### config.mk
export PLATFORM = ihp-sg13g2
export DESIGN_NAME = io_uart_tx
export DESIGN_NICKNAME = d
export VERILOG_FILES = /design/src/rtl/io_uart_tx.sv
export SDC_FILE = /design/constraint.sdc
export NUM_CORES = 1
export LEC_CHECK = 0
export BUFFER_PORTS_ARGS = -buffer_cell sg13g2_buf_1
export CORE_ASPECT_RATIO = 0.6
export CORE_MARGIN = 18
export CORE_UTILIZATION = 35
export DETAILED_ROUTE_END_ITERATION = 8
export SKIP_LAST_GASP = 1
export SYNTH_ARGS = -nofsm -noshare
export SYNTH_HDL_FRONTEND = slang
export SYNTH_SLANG_ARGS = --single-unit
### constraint.sdc
create_clock -name clk -period 3.6 [get_ports clk]
set_input_delay 0.18 -clock clk [delete_from_list [all_inputs] [get_ports clk]]
set_output_delay 0.18 -clock clk [all_outputs]
set_load 0.02 [all_outputs]
### src/rtl/io_uart_tx.sv
// io_uart_tx: byte-wide UART transmitter, 8N1 by default.
// Define IO_UART_TX_PARITY_EN to add an even-parity bit (8E1).
module io_uart_tx #(
  parameter int CLKS_PER_BIT = 868
) (
  input  logic       clk,
  input  logic       rst_n,
  input  logic       w_req,
  input  logic [7:0] w_data,
  output logic       w_busy,
  output logic       uart_tx,
  output logic       tx_done
);

  localparam int CW =
    (CLKS_PER_BIT > 1) ? $clog2(CLKS_PER_BIT) : 1;
  localparam logic [CW-1:0] RELOAD =
    CW'(CLKS_PER_BIT - 1);
  localparam logic [CW-1:0] ONE = CW'(1);

`ifdef IO_UART_TX_PARITY_EN
  typedef enum logic [2:0] {
    IDLE, START, DATA, PARITY, STOP
  } state_t;
`else
  typedef enum logic [1:0] {
    IDLE, START, DATA, STOP
  } state_t;
`endif

  state_t          state;
  logic [CW-1:0]   cnt;
  logic [2:0]      idx;
  logic [7:0]      shreg;
`ifdef IO_UART_TX_PARITY_EN
  logic            par;
`endif

  // Frame sequencer: each bit lasts RELOAD+1 cycles,
  // all line/status outputs come straight from flops.
  always_ff @(posedge clk) begin
    if (!rst_n) begin
      state   <= IDLE;
      uart_tx <= 1'b1;
      w_busy  <= 1'b0;
      tx_done <= 1'b0;
      cnt     <= '0;
      idx     <= '0;
      shreg   <= '0;
`ifdef IO_UART_TX_PARITY_EN
      par     <= 1'b0;
`endif
    end else begin
      tx_done <= 1'b0;
      unique case (state)
        IDLE: begin
          if (w_req) begin
            shreg   <= w_data;
            state   <= START;
            uart_tx <= 1'b0;
            w_busy  <= 1'b1;
            cnt     <= RELOAD;
`ifdef IO_UART_TX_PARITY_EN
            par     <= ^w_data;
`endif
          end
        end
        START: begin
          if (cnt != '0) begin
            cnt <= cnt - ONE;
          end else begin
            cnt     <= RELOAD;
            idx     <= '0;
            uart_tx <= shreg[0];
            state   <= DATA;
          end
        end
        DATA: begin
          if (cnt != '0) begin
            cnt <= cnt - ONE;
          end else begin
            cnt <= RELOAD;
            if (idx == 3'd7) begin
              idx <= '0;
`ifdef IO_UART_TX_PARITY_EN
              state   <= PARITY;
              uart_tx <= par;
`else
              state   <= STOP;
              uart_tx <= 1'b1;
`endif
            end else begin
              idx     <= idx + 3'd1;
              shreg   <= {1'b0, shreg[7:1]};
              uart_tx <= shreg[1];
            end
          end
        end
`ifdef IO_UART_TX_PARITY_EN
        PARITY: begin
          if (cnt != '0) begin
            cnt <= cnt - ONE;
          end else begin
            cnt     <= RELOAD;
            state   <= STOP;
            uart_tx <= 1'b1;
          end
        end
`endif
        STOP: begin
          if (cnt != '0) begin
            cnt     <= cnt - ONE;
            tx_done <= (cnt == ONE);
          end else begin
            state  <= IDLE;
            w_busy <= 1'b0;
          end
        end
        default: begin
          state   <= IDLE;
          uart_tx <= 1'b1;
          w_busy  <= 1'b0;
        end
      endcase
    end
  end

endmodule
### ihp-sg13g2_excerpts/config.mk
# From ihp-sg13g2/config.mk (excerpt)
# The design's config.mk overrides what is set with ?=.
export DONT_USE_CELLS += \
sg13g2_lgcp_1 \
sg13g2_sighold \
sg13g2_slgcp_1 \
sg13g2_dfrbp_2
export IO_PLACER_V ?= Metal2
export IO_PLACER_H ?= Metal3
export MIN_ROUTING_LAYER    ?= Metal2
export MAX_ROUTING_LAYER    ?= Metal5
### ihp-sg13g2_excerpts/tech.lef
# From ihp-sg13g2/lef/sg13g2_tech.lef (excerpt)
LAYER Metal1
  TYPE ROUTING ;
  DIRECTION HORIZONTAL ;
  PITCH 0.42 ;
  WIDTH 0.16 ;
END Metal1
LAYER Metal2
  TYPE ROUTING ;
  DIRECTION VERTICAL ;
  PITCH 0.48 ;
  WIDTH 0.20 ;
END Metal2
LAYER Metal3
  TYPE ROUTING ;
  DIRECTION HORIZONTAL ;
  PITCH 0.42 ;
  WIDTH 0.20 ;
END Metal3
LAYER Metal4
  TYPE ROUTING ;
  DIRECTION VERTICAL ;
  PITCH 0.48 ;
  WIDTH 0.20 ;
END Metal4
LAYER Metal5
  TYPE ROUTING ;
  DIRECTION HORIZONTAL ;
  PITCH 0.42 ;
  WIDTH 0.20 ;
END Metal5
# From ihp-sg13g2/lef/sg13g2_stdcell.lef (excerpt)
SITE CoreSite
  CLASS CORE ;
  SIZE 0.48 BY 3.78 ;
END CoreSite
### ihp-sg13g2_excerpts/setRC.tcl
# From ihp-sg13g2/setRC.tcl (excerpt)
# kohm/um and pF/um, for estimates until the routed wires are extracted.
set_layer_rc -layer Metal2 -resistance 2.53519E-03 -capacitance 1.69121E-04
set_layer_rc -layer Metal3 -resistance 1.54329E-03 -capacitance 1.82832E-04
set_layer_rc -layer Metal4 -resistance 6.31424E-04 -capacitance 1.66454E-04
set_layer_rc -layer Metal5 -resistance 6.84051E-04 -capacitance 8.57431E-05
set_wire_rc -signal -resistance 2.07259E-03 -capacitance 1.73072E-04
set_wire_rc -clock -resistance 2.48603E-03 -capacitance 1.44812E-04
### ihp-sg13g2_excerpts/cells.lib
/* Parts of the Liberty data used for synthesis and timing (excerpt, values as in the source). It
   holds, for a selection of cell families, the type with the most instances after synthesis of run
   1. Some cells of the worst setup path after synthesis of run 1 are included. Delay tables are
   given for some arcs of that path. Other cells, attributes and tables are omitted. */
/* ihp-sg13g2/lib/sg13g2_stdcell_typ_1p20V_25C.lib */
library (sg13g2_stdcell_typ_1p20V_25C) {
  delay_model : table_lookup;
  capacitive_load_unit (1,pf);
  leakage_power_unit : "1pW";
  time_unit : "1ns";
  voltage_unit : "1V";
  input_threshold_pct_fall : 50;
  input_threshold_pct_rise : 50;
  nom_temperature : 25;
  nom_voltage : 1.2;
  output_threshold_pct_fall : 50;
  output_threshold_pct_rise : 50;
  slew_lower_threshold_pct_fall : 20;
  slew_lower_threshold_pct_rise : 20;
  slew_upper_threshold_pct_fall : 80;
  slew_upper_threshold_pct_rise : 80;
  operating_conditions (sg13g2_stdcell_typ_1p20V_25C) {
    process : 1;
    temperature : 25;
    voltage : 1.2;
  }
  lu_table_template (TIMING_DELAY_7x7ds1) {
    variable_1 : input_net_transition;
    variable_2 : total_output_net_capacitance;
  }
  cell (sg13g2_a21oi_1) {
    area : 9.072;
    cell_leakage_power : 114.477;
    pin (Y) {
      direction : "output";
      function : "!((A1*A2)+B1)";
    }
    pin (A1) {
      direction : "input";
      capacitance : 0.00301392;
    }
    pin (A2) {
      direction : "input";
      capacitance : 0.00304949;
    }
    pin (B1) {
      direction : "input";
      capacitance : 0.00287829;
    }
  }
  cell (sg13g2_a21oi_2) {
    area : 14.5152;
    pin (Y) {
      direction : "output";
      function : "!((A1*A2)+B1)";
      timing () {
        related_pin : "A2";
        timing_sense : negative_unate;
        timing_type : combinational;
        cell_fall (TIMING_DELAY_7x7ds1) {
          index_1 ("0.0186, 0.0966, 0.174, 0.3294, 0.6408, 1.263, 2.5074");
          index_2 ("0.001, 0.0468, 0.078, 0.1296, 0.216, 0.36, 0.6");
          values ( \
            "0.0407251, 0.137925, 0.202065, 0.307787, 0.48467, 0.778815, 1.269", \
            "0.0687005, 0.175312, 0.239961, 0.345859, 0.522582, 0.817359, 1.30722", \
            "0.0866366, 0.20758, 0.274904, 0.381935, 0.558917, 0.853367, 1.34405", \
            "0.11129, 0.26087, 0.336004, 0.449969, 0.630277, 0.925324, 1.41572", \
            "0.144108, 0.344108, 0.436008, 0.566609, 0.763178, 1.06845, 1.56157", \
            "0.187736, 0.467709, 0.587161, 0.751876, 0.984449, 1.32542, 1.84446", \
            "0.247789, 0.635837, 0.80511, 1.02643, 1.32488, 1.7403, 2.3329" \
          );
        }
      }
    }
    pin (A1) {
      direction : "input";
      capacitance : 0.00581304;
    }
    pin (A2) {
      direction : "input";
      capacitance : 0.00608028;
    }
    pin (B1) {
      direction : "input";
      capacitance : 0.00564011;
    }
  }
  cell (sg13g2_dfrbpq_1) {
    area : 48.9888;
    cell_leakage_power : 510.516;
    pin (Q) {
      direction : "output";
      function : "IQ";
    }
    pin (CLK) {
      direction : "input";
      capacitance : 0.00276968;
    }
    pin (D) {
      direction : "input";
      capacitance : 0.00141962;
    }
    pin (RESET_B) {
      direction : "input";
      capacitance : 0.00508666;
    }
    ff (IQ,IQN) {
      clear : "RESET_B'";
      clocked_on : "CLK";
      next_state : "D";
    }
  }
  cell (sg13g2_nand2_1) {
    area : 7.2576;
    cell_leakage_power : 81.2456;
    pin (Y) {
      direction : "output";
      function : "!(A*B)";
    }
    pin (A) {
      direction : "input";
      capacitance : 0.00288593;
    }
    pin (B) {
      direction : "input";
      capacitance : 0.00297812;
    }
  }
  cell (sg13g2_nand2b_1) {
    area : 9.072;
    pin (Y) {
      direction : "output";
      function : "!(!A_N*B)";
      timing () {
        related_pin : "A_N";
        timing_sense : positive_unate;
        timing_type : combinational;
        cell_fall (TIMING_DELAY_7x7ds1) {
          index_1 ("0.0186, 0.0966, 0.174, 0.3294, 0.6408, 1.263, 2.5074");
          index_2 ("0.001, 0.0234, 0.039, 0.0648, 0.108, 0.18, 0.3");
          values ( \
            "0.0626503, 0.158686, 0.222765, 0.32854, 0.505194, 0.799829, 1.29049", \
            "0.0948581, 0.191487, 0.25572, 0.361616, 0.538731, 0.83314, 1.32399", \
            "0.11484, 0.211766, 0.276001, 0.381948, 0.558875, 0.853438, 1.34449", \
            "0.142651, 0.240671, 0.305152, 0.411212, 0.588038, 0.882696, 1.37386", \
            "0.179495, 0.280579, 0.34457, 0.450354, 0.627321, 0.922105, 1.41301", \
            "0.224471, 0.333789, 0.397423, 0.502937, 0.67897, 0.973889, 1.46451", \
            "0.27708, 0.403655, 0.467955, 0.573956, 0.750569, 1.04411, 1.53455" \
          );
        }
      }
    }
    pin (A_N) {
      direction : "input";
      capacitance : 0.00224218;
    }
    pin (B) {
      direction : "input";
      capacitance : 0.00302537;
    }
  }
  cell (sg13g2_nor2_1) {
    area : 7.2576;
    cell_leakage_power : 82.9235;
    pin (Y) {
      direction : "output";
      function : "!(A+B)";
    }
    pin (A) {
      direction : "input";
      capacitance : 0.00304068;
    }
    pin (B) {
      direction : "input";
      capacitance : 0.00291906;
    }
  }
  cell (sg13g2_o21ai_1) {
    area : 9.072;
    cell_leakage_power : 126.64;
    pin (Y) {
      direction : "output";
      function : "!((A1+A2)*B1)";
      timing () {
        related_pin : "A1";
        timing_sense : negative_unate;
        timing_type : combinational;
        cell_rise (TIMING_DELAY_7x7ds1) {
          index_1 ("0.0186, 0.0966, 0.174, 0.3294, 0.6408, 1.263, 2.5074");
          index_2 ("0.001, 0.0234, 0.039, 0.0648, 0.108, 0.18, 0.3");
          values ( \
            "0.0668415, 0.223627, 0.330984, 0.508018, 0.804765, 1.29807, 2.12143", \
            "0.0953483, 0.256032, 0.363672, 0.540956, 0.837477, 1.33134, 2.15476", \
            "0.113884, 0.283765, 0.391799, 0.569293, 0.86581, 1.36012, 2.18272", \
            "0.14018, 0.334521, 0.447091, 0.626565, 0.923634, 1.41808, 2.24234", \
            "0.177062, 0.419033, 0.545726, 0.737104, 1.04045, 1.5361, 2.35958", \
            "0.230108, 0.545586, 0.69841, 0.92049, 1.25197, 1.76604, 2.59242", \
            "0.311662, 0.729801, 0.929623, 1.20332, 1.59581, 2.17108, 3.04503" \
          );
        }
      }
    }
    pin (A1) {
      direction : "input";
      capacitance : 0.00337155;
    }
    pin (A2) {
      direction : "input";
      capacitance : 0.0033406;
    }
    pin (B1) {
      direction : "input";
      capacitance : 0.00320963;
    }
  }
}
* Word-level counts from Yosys, hierarchy flattened
Index checks and enable logic that the tools add are counted.
** Storage, ports and cells
- Register bits :: 26
- Output and inout port bits :: 3
** Operators by class
- Reductions and logical operators :: 14
- Add/subtract/negate cells :: 2
- Eq/ne operators :: 12
- Mux-type cells :: 26
** Operators by type and width (count)
- $mux 10 :: 3
- $pmux 10 s3 :: 1
- $mux 8 :: 3
- $pmux 8 s2 :: 1
- $ne 2x2->1 const B :: 7
- $eq 10x1->1 const B :: 1
- $mux 2 :: 5
- $reduce_bool 10->1 :: 1
- $sub 10x1->10 const B :: 1
- $mux 3 :: 3
- $reduce_and 3->1 :: 3
- $pmux 2 s4 :: 1
- $reduce_and 4->1 :: 2
- $mux 1 :: 6
- $pmux 3 s2 :: 1
- $reduce_bool 2->1 :: 3
- $reduce_and 5->1 :: 1
- $eq 2x2->1 const B :: 2
- $add 3x1->3 const B :: 1
- $eq 3x3->1 const B :: 1
- $pmux 1 s3 :: 1
- $reduce_bool 3->1 :: 1
- $eq 2x1->1 const B :: 1
- $logic_not 2->1 :: 1
- other kinds (3) :: 3

* Longest topological paths before layout
Gate-level depths: netlist of run 1.
- Depth in word-level cells :: 4
- Depth in mapped cells :: 6

* Worst setup path after synthesis of run 1
No wires, ideal clock.
- Path type :: reg-to-reg
- Start point :: register cnt[6]
- End point :: register shreg[7]
- Setup time :: 0.120 ns
- Required time :: 3.480 ns
- Path buffers :: 1
- Cell stages (with the launch flop) :: 7
- Path slack :: 2.363 ns
- Arrival time :: 1.117 ns
- Path through :: dfrbpq_1 nor4_2 nand3_1 o21ai_1 buf_8 a21oi_2 nand2b_1
** On the way
- Word-level cells in the longest chain between the ends :: 3
** RTL lines
- from (decl) :: line 32 : logic [CW-1:0] cnt;
- from (signal assigned) :: line 70 : cnt <= cnt - ONE;
- from (signal assigned) :: line 80 : cnt <= cnt - ONE;
- from (signal assigned) :: line 112 : cnt <= cnt - ONE;
- $reduce_bool 10->1 :: line 79 : if (cnt != '0) begin
- $ne 2x2->1 (no line)
- $reduce_and 4->1 (no line)
- to (signal assigned) :: line 58 : shreg <= w_data;
- to (signal assigned) :: line 94 : shreg <= {1'b0, shreg[7:1]};
- to (decl) :: line 34 : logic [7:0] shreg;
Every way passes these cells.
A chain may end at the register's enable or synchronous reset.

* Worst setup path after layout of run 1
- Start point :: register cnt[0]
- End point :: register shreg[4]
Same word-level chain as after synthesis.

* Use of the excerpt's cells after synthesis of run 1
** Cells by type
- dfrbpq_1 :: count 26, total area 1273.7 um2
- a21oi_1 :: count 25, total area 226.8 um2
- nor2_1 :: count 25, total area 181.4 um2
- o21ai_1 :: count 13, total area 117.9 um2
- nand2_1 :: count 11, total area 79.8 um2
- nand2b_1 :: count 9, total area 81.6 um2
- a21oi_2 :: count 1, total area 14.5 um2
- other types (25) :: count 77, total area 890.8 um2
- all cells :: count 187, total area 2866.6 um2

* Cell delays on the worst setup path before layout of run 1
No wires, ideal clock.
** Start of the path
- Path type :: reg-to-reg
- Launch clock arrival :: 0.0000 ns
** Arc by arc
- dfrbpq_1 :: pins CLK to Q, edges rise to fall, input transition 0.0000 ns, load 0.0254 pF, cell delay 0.2046 ns
- nor4_2 :: pins A to Y, edges fall to rise, input transition 0.0847 ns, load 0.0125 pF, cell delay 0.2017 ns
- nand3_1 :: pins C to Y, edges rise to fall, input transition 0.1680 ns, load 0.0112 pF, cell delay 0.1668 ns
- o21ai_1 :: pins A1 to Y, edges fall to rise, input transition 0.1300 ns, load 0.0236 pF, cell delay 0.2696 ns
- buf_8 :: pins A to X, edges rise to rise, input transition 0.2664 ns, load 0.0338 pF, cell delay 0.1533 ns
- a21oi_2 :: pins A2 to Y, edges rise to fall, input transition 0.0412 ns, load 0.0022 pF, cell delay 0.0515 ns
- nand2b_1 :: pins A_N to Y, edges fall to fall, input transition 0.0297 ns, load 0.0014 pF, cell delay 0.0691 ns
** End of the path
- Arrival time :: 1.1166 ns
- Required time :: 3.4799 ns
- Path slack :: 2.3634 ns

==> results of run 1 <==
[registers in the layout (all words and copies together) (netlist names)]
signal   count
idx          3
uart_tx      1
state        2
cnt         10
shreg        8
tx_done      1
w_busy       1
[power groups by stage]
stage	Clock, uW	Sequential [uW]	Combinational (uW)
final	120	445	128
after global routing	135	448	144
after CTS	123	445	127
after detailed placement	0	450	126
after global placement	0	450	124
after floorplan	0	446	99.7
[final timing paths]
check / from / end
setup / recovery: cnt[0] / shreg[4]
hold / removal: w_data[7] / shreg[7]
setup reg to reg: cnt[0] / shreg[4]
hold reg to reg: shreg[6] / shreg[6]
[cell families after synthesis]
kind of cell / count (synthesis) / synth area share
multiplexers: 8 / 0.0506
buffers and inverters: 12 / 0.0411
AND/OR/NAND/NOR: 92 / 0.295
AO/OA/AOI/OAI: 45 / 0.151
flip-flops: 26 / 0.444
other: 1 / 0.00253
XOR/XNOR: 3 / 0.0152
[synth_stat cells]
master,instances
buf_1,6
and2_1,1
xnor2_1,2
inv_1,2
a21oi_2,1
and3_1,1
or3_1,4
nand4_1,7
a22oi_1,3
buf_2,1
nor4_2,1
a21oi_1,25
nand2b_1,9
xor2_1,1
dfrbpq_1,26
or2_1,1
a21o_1,1
nand2_1,11
a221oi_1,2
nor3_1,5
mux2_1,8
tiehi,1
o21ai_1,13
nor2_1,25
or4_1,1
inv_2,1
nor2b_1,13
buf_8,2
nand3b_1,3
nor3_2,1
nor4_1,5
nand3_1,4
[layer usage]
metal   global-route usage  vias to the layer above
Metal1                   -                      750
Metal2               0.107                      636
Metal3              0.0871                       18
Metal4                   0                        2
Metal5                   0                        -
[cell type report]
cell class	count	area (sq um)
inverter	3	18.1
timing repair buffer	25	181
tie	26	189
clock inverter	2	10.9
fill	500	4690
clock buffer	5	72.6
multi-input combinational	148	1470
sequential	26	1270
[per-stage QoR]
step | power (uW) | instance area (sq um) | hold slack (ps) | setup WS (ps) | utilization
after floorplan | 546 | 3050 | 260 | 2360 | -
after global placement | 574 | 3130 | 274 | 2050 | 0.396
after detailed placement | 576 | 3130 | 278 | 1970 | 0.396
after CTS | 694 | 3210 | 161 | 1970 | 0.407
after global routing | 726 | 3210 | 161 | 1760 | 0.407
final | 693 | 3210 | 163 | 1950 | 0.407
[worst max-delay path, stage by stage, from the launching register on]
cell	delay [ps]
dfrbpq_1	240
nor3_1	270
nand3_1	250
o21ai_1	370
buf_1	250
a21oi_1	100
nor2b_1	80
==> results.md, run 1 <==
* Status: finished clean
* Die area at 16,200 sq um
* DR WL/cell at 22.6 microns
* HPWL after DPL at 4110 microns
* I/O pin total at 14
* Worst-Skew Late Latency at 200 ps
* Initial Utilization at 0.363
* Tapcells at 0
* Ys Warns at 1
* Antenna viol nets, final at 0
* Metal3 wire length at 2840 microns
* Peak supply drop at 1.97 mV
* Synth area leaders: dfrbpq_1 (44%), a21oi_1 (7.9%), nor2_1 (6.3%), mux2_1 (5.1%), nor2b_1 (4.1%)
* Number of global-route vias before repair at 1,438
* Pins over their fanout limit at 0
* CP Max Fanout at 8
* Avg Cell Area, Syn at 15.3 sq um
* Initial DRC count at 66
* Share of layout cells above drive strength 1 at 0.0383
* Share of the synthesized area in the top cell type at 0.444
* Sequential Power Share at 0.642
* Max-Cap Viols at 0
* Finished Layout Cells at 235
* Antenna Cells at 0
* Leakage at 0.303 uW
* Skew final at 4.49 ps
* Tcrit/Tclk final at 0.457
* Post-Syn Area at 2870 sq um
* Sw Pwr at 162 uW
* CP Data Required Time at 3690 ps
* Hold Fails Final Rpt at 0
* Post-Route WL at 5320 microns
* Seq/Total Area, Yosys at 0.444
* Synth-to-Final Area Change at 12.1%
* CTS tree: built
* Die H at 106 microns
* Clk pwr share at 0.173
* Max Freq at 607 MHz
* Power density over the cells at 216 nW/um^2
* Switch share at 0.234
* Final min period at 1650 ps
* Register bit count reported by yosys at 26
* Placed cell count at 228
* Post-CTS Resized at 0
* Row count at 18
* Clock buffer count from CTS at 5
* Via count at 1,406
* Initial antenna violation count at 0
* Total Routing Usage GR at 0.0479
* CP startpoint kind: flop
* Largest net degree at the start of global routing at 9
* Metal4 wire len at 44 microns
* Setup CP Type: reg -> reg
* Setup Buffers After CTS at 0
* Post-synth cell types at 32
* Critical path capture point type: flop
* Worst-case reg-to-reg path depth at 6
* Unrepaired setup endpoints after global routing: no
* Worst slew margin at 0.848
* # H-tree levels at 2
* Routed Metal2 length at 2420 microns
* Nets@finish at 246
* GP Congestion at 0.456
* WP data arrival at 1740 ps
* Drt pass-1 iters at 4
* Total core area at 7900 sq um
* CTS Buffer Depth at 2
* Remaining DRCs at 0
* Setup TNS at 0 ps
* Hold path cells at 3
* Input/output buffers at 13
* # clock sinks at 26
* Top layer in use: Metal5
* Post-Synthesis Cells at 187
* Comb power frac at 0.185
* Synth area leader: dfrbpq_1
* Congestion Overflow GR at 0
* Worst hold path type: in -> reg
* Clock root buffer master: buf_4
* Hold Buf Count CTS at 0
* # setup viols final at 0
* Worst slew pin tran at 380 ps
* Vias per cell at 5.98
* First-pass GRT wire length at 8890 microns
* Clk slew on worst S/H paths at 50 ps
* Reg2reg setup slack at 1950 ps
* Die width at 153 microns
* Cell-internal power at 531 uW
* Max-slew violation count at 0
* Commonest cells after routing, fill and taps aside: dfrbpq_1 (26), tiehi (26), nor2_1 (25), a21oi_1 (25), buf_1 (25)
(Power assumes the default switching activity.)
==> inputs of run 2 (changes only) <==
==> constraint.sdc (replaced) <==
create_clock -name clk -period 1.4 [get_ports clk]
set_input_delay 0.07 -clock clk [delete_from_list [all_inputs] [get_ports clk]]
set_output_delay 0.07 -clock clk [all_outputs]
set_load 0.02 [all_outputs]
==> run 2 against run 1 <==
Against the previous run:
- combinational power grew to 2.8 times the previous value
- count of clock-buffer cells in the layout is the same
- wire length grew 0.75%
- utilization grew 1.2 points
- critical path type unchanged
==> results.md, run 2 (synthesized netlist as in run 1, its figures left out) <==
* Tcrit/Tclk final at 0.924
* Worst slew pin tran at 325 ps
* Final min period at 1290 ps
* Setup CP Type: reg -> reg
* Reg2reg setup slack at 110 ps
* CP Max Fanout at 7
* # H-tree levels at 2
* CTS Buffer Depth at 2
* Tapcells at 0
* Worst hold path type: in -> reg
* Hold Crit Start: w_data[7]
* Nets@finish at 258
* Die width at 153 microns
* Hold path cells at 3
* Clock root buffer master: buf_4
* Clock buffer count from CTS at 5
* Input/output buffers at 13
* Biggest register: cnt
* Largest net degree at the start of global routing at 9
* Number of global-route vias before repair at 1,485
* Share of layout cells above drive strength 1 at 0.0486
* Congestion Overflow GR at 0
* Hold WS at 69.0 ps
* Comb power frac at 0.201
* CTS tree: built
* Via count at 1,423
* FF-to-FF Start: cnt[3]
* Fill cell count at 500
* Setup TNS at 0 ps
* Pins over their fanout limit at 0
* Antenna Cells at 0
* Critical path capture point type: flop
* Placed inst area at 3180 sq um
* Placed cell count at 235
* Worst slew margin at 0.870
* CP Data Required Time at 1480 ps
* Max-Cap Viols at 0
* Initial DRC count at 97
* Cell area after layout at 3310 sq um
* Total core area at 7900 sq um
* # clock sinks at 26
* Cell-internal power at 1380 uW
* Peak supply drop at 5.06 mV
* Sw Pwr at 424 uW
* Drt pass-1 iters at 4
* WP data arrival at 1380 ps
* Sequential Power Share at 0.629
* Max-slew violation count at 0
* Skew final at 7.08 ps
* Max reg flops at 10
* Max Freq at 773 MHz
* CP startpoint kind: flop
* GP Congestion at 0.452
* Synth-to-Final Area Change at 15.5%
* HPWL after DPL at 4060 microns
* # setup viols final at 0
* Initial antenna violation count at 0
* Hold Buf Count CTS at 0
* Row count at 18
* Worst-case reg-to-reg path depth at 6
* Commonest cells after routing, fill and taps aside: buf_1 (35), dfrbpq_1 (26), tiehi (26)
* Status: finished clean
* Hold Path End: shreg[7]
* Post-Route WL at 5360 microns
* Power density over the cells at 546 nW/um^2
* Final core utilization at 0.419
* Die H at 106 microns
* First-pass GRT wire length at 8510 microns
* I/O pin total at 14
* Die area at 16,200 sq um
* Worst-Skew Late Latency at 200 ps
* Clk slew on worst S/H paths at 50 ps
* Vias per cell at 5.76
* Antenna viol nets, final at 0
* Commonest non-fill, non-tap cell in the layout: buf_1
* Total Routing Usage GR at 0.0466
* Finished Layout Cells at 247
* Clk pwr share at 0.170
* Largest regs: cnt (10), shreg (8), idx (3)
* DR WL/cell at 21.7 microns
* Switch share at 0.235
* Remaining DRCs at 0
* Initial Utilization at 0.363
* Reg-to-reg endpoint: cnt[3]
* Hold Fails Final Rpt at 0
* Leakage at 0.297 uW
run 2: timing repair:
item                       CTS  global route
hold endpoints to repair     0             0
resized for setup            0             1
setup buffers                0             5
setup endpoints to repair    0            12
run 2: worst max-delay path, stage by stage, from the launching register on:
cell and delay (ps):
dfrbpq_1 230, nor3_2 200, buf_1 120, nand4_1 170
a22oi_1 240, nand2b_1 160, nor2_1 60
run 2: power by group through the flow:
stage          logic [uW]  registers, uW  clock network [uW]
3_3_place_gp          337           1150                   0
2_1_floorplan         256           1150                   0
5_1_grt               405           1140                 349
4_1_cts               343           1140                 323
6_report              364           1140                 307
3_5_place_dp          341           1150                   0
run 2: how the worst max path moves through the flow:
stage	from	endpoint	slack (ps)	depth (start not counted)
final	cnt[3]	cnt[3]	110	6
after global routing	cnt[1]	cnt[7]	-6	6
after CTS	cnt[1]	cnt[7]	20	6
after detailed placement	cnt[1]	shreg[5]	40	7
after global placement	cnt[1]	cnt[8]	110	6
after floorplan	cnt[6]	shreg[7]	160	6
run 2: metal layers:
layer	GRT usage	routed length, microns
Metal2	0.102	2480
Metal5	0	11
Metal3	0.0863	2830
Metal4	0	38
run 2: final cells by class:
cell class / count / area, sq um / share of cell area
Multi-Input combinational cell: 148 / 1480 / 0.445
Sequential cell: 26 / 1270 / 0.385
Timing Repair Buffer: 37 / 272 / 0.0822
Tie cell: 26 / 189 / 0.0570
Clock buffer: 5 / 72.6 / 0.0219
Inverter: 3 / 18.1 / 0.00548
Clock inverter: 2 / 10.9 / 0.00329
run 2: through the flow:
step	worst slack, ps	power (uW)
finish	106	1810
floorplan	163	1400
CTS	21.1	1800
global placement	115	1490
detailed placement	35.5	1490
global route	-6.44	1900
==> inputs of run 3 (changes only) <==
--- a/config.mk
+++ b/config.mk
@@ -5,11 +5,11 @@
 export SDC_FILE = /design/constraint.sdc
 export NUM_CORES = 1
 export LEC_CHECK = 0
-export BUFFER_PORTS_ARGS = -buffer_cell sg13g2_buf_1
-export CORE_ASPECT_RATIO = 0.6
 export CORE_MARGIN = 18
 export CORE_UTILIZATION = 35
+export CTS_CLUSTER_SIZE = 8
 export DETAILED_ROUTE_END_ITERATION = 8
+export DONT_BUFFER_PORTS = 1
 export SKIP_LAST_GASP = 1
 export SYNTH_ARGS = -nofsm -noshare
 export SYNTH_HDL_FRONTEND = slang
==> run 3 against run 2 <==
Against the previous run:
- maximum frequency increased by 3.9%
- cell count decreased by 6.5%
- critical path type unchanged
- global-route usage about the same
- critical endpoint is now shreg[0]
==> results.md, run 3 (synthesized netlist as in run 1, its figures left out) <==
* I/O pin total at 14
* Worst hold path type: in -> reg
* Reg2reg setup slack at 160 ps
* Status: finished clean
* # clock sinks at 26
* Via count at 1,382
* WP data arrival at 1340 ps
* Commonest cells after routing, fill and taps aside: dfrbpq_1 (26), tiehi (26), nor2_1 (25), a21oi_1 (25), buf_1 (18)
* FF-to-FF Start: cnt[3]
* Worst-case reg-to-reg path depth at 6
* Number of global-route vias before repair at 1,386
* CP max stage cell: nor3_2
* Initial Utilization at 0.365
* Placed cell count at 222
* Unrepaired setup endpoints after global routing: no
* Max Freq at 803 MHz
* Pins over their fanout limit at 0
* Setup TNS at 0 ps
* Sequential Power Share at 0.647
* Die area at 16,000 sq um
* Drt pass-1 iters at 4
* CP Max Fanout at 8
* Max reg flops at 10
* Critical Path, Cell by Cell: nor3_2 > nand3_1 > o21ai_1 > buf_1 > a21oi_1 > nor2b_1
* Congestion Overflow GR at 0
* Leakage at 0.295 uW
* # H-tree levels at 2
* Remaining DRCs at 0
* Max-Cap Viols at 0
* First-pass GRT wire length at 8150 microns
* Row count at 23
* Cell-internal power at 1370 uW
* Tapcells at 0
* Hold Fails Final Rpt at 0
* Initial DRC count at 82
* CTS tree: built
* CTS Buffer Depth at 2
* Max-slew violation count at 0
* Final min period at 1240 ps
* Vias per cell at 5.98
* Hold path cells at 3
* Tcrit/Tclk final at 0.889
* Die width at 127 microns
* Clk pwr share at 0.173
* Nets@finish at 242
* CP startpoint kind: flop
* Setup WS post-layout at 155 ps
* CP Data Required Time at 1490 ps
* Clk slew on worst S/H paths at 50 ps
* Finished Layout Cells at 231
* Total core area at 7850 sq um
* Clock root buffer master: buf_4
* Reg-to-reg endpoint: shreg[0]
* Largest regs: cnt (10), shreg (8), idx (3)
* Hold Path End: shreg[7]
* Die H at 127 microns
* Share of layout cells above drive strength 1 at 0.0476
* GP Congestion at 0.444
* Clock buffer count from CTS at 5
* Switch share at 0.227
* Max stage delay on crit path at 240 ps
* Worst-Skew Late Latency at 200 ps
* Critical path capture point type: flop
* Power density over the cells at 552 nW/um^2
* Setup CP Type: reg -> reg
* # setup viols final at 0
* Input/output buffers at 0
* Antenna viol nets, final at 0
* Peak supply drop at 3.28 mV
* HPWL after DPL at 3670 microns
* Synth-to-Final Area Change at 12.0%
* Worst Setup SP: cnt[3]
* Antenna Cells at 0
* Biggest register: cnt
* Pre-CTS setup slack at 99.5 ps
* Worst slew pin tran at 315 ps
* Worst slew margin at 0.874
* Largest net degree at the start of global routing at 9
* Comb power frac at 0.180
* Skew final at 4.33 ps
* Initial antenna violation count at 0
* Post-Route WL at 4880 microns
* DR WL/cell at 21.1 microns
* Total Routing Usage GR at 0.0463
* Sw Pwr at 402 uW
* Hold Crit Start: rst_n
run 3: changes by cell type in the layout (fill, tap and decap cells not counted), sizes merged:
| cell | before | now |
|---|---|---|
| dlygate4sd3 | 0 | 2 |
| buf | 42 | 24 |
run 3: per-stage QoR:
stage	area [sq um]	hold slack (ps)	utilization	power, uW
2_1_floorplan	3050	157	-	1400
3_3_place_gp	3090	165	0.394	1470
3_5_place_dp	3090	164	0.394	1470
4_1_cts	3200	24.1	0.408	1780
5_1_grt	3210	29.2	0.409	1860
6_report	3210	30.7	0.409	1770
run 3: final cells by class:
class	count	area, sq um
Inverter	3	18.1
Clock inverter	2	10.9
Sequential cell	26	1270
Multi-Input combinational cell	148	1480
Tie cell	26	189
Timing Repair Buffer	21	172
Clock buffer	5	72.6
Fill cell	525	4630
run 3: worst max-delay path: cells and delay by family, from the launching register on:
kind | cells | cell delay, ps
buffers and inverters | 1 | 180
flip-flops | 1 | 230
AO/OA/AOI/OAI | 2 | 250
AND/OR/NAND/NOR | 3 | 480
run 3: per-layer routing:
metal | track usage | routed length [microns] | part of all wire
Metal3 | 0.0721 | 2120 | 0.43
Metal4 | 0 | 201 | 0.041
Metal5 | 0 | 0 | 0
Metal2 | 0.119 | 2560 | 0.52
run 3: how the worst max path moves through the flow:
stage,endpoint,slack [ps],depth (start not counted)
2_1_floorplan,shreg[7],160,6
3_3_place_gp,cnt[8],120,6
3_5_place_dp,cnt[8],100,6
4_1_cts,cnt[8],90,6
5_1_grt,idx[2],20,5
6_report,shreg[0],160,6
run 3: power by group through the flow:
stage	Combinational [uW]	Clock (uW)	Sequential, uW
6_report	319	306	1150
3_5_place_dp	309	0	1160
5_1_grt	359	352	1150
3_3_place_gp	308	0	1160
4_1_cts	317	321	1150
2_1_floorplan	256	0	1150
run 3: repair_timing:
| item | 4_1_cts | 5_1_grt |
|---|---|---|
| endpoints found under the hold margin | 9 | 0 |
| resized for setup | 0 | 1 |
| setup endpoints to repair | 0 | 14 |
| hold buffers | 2 | 0 |
| setup buffers | 0 | 0 |
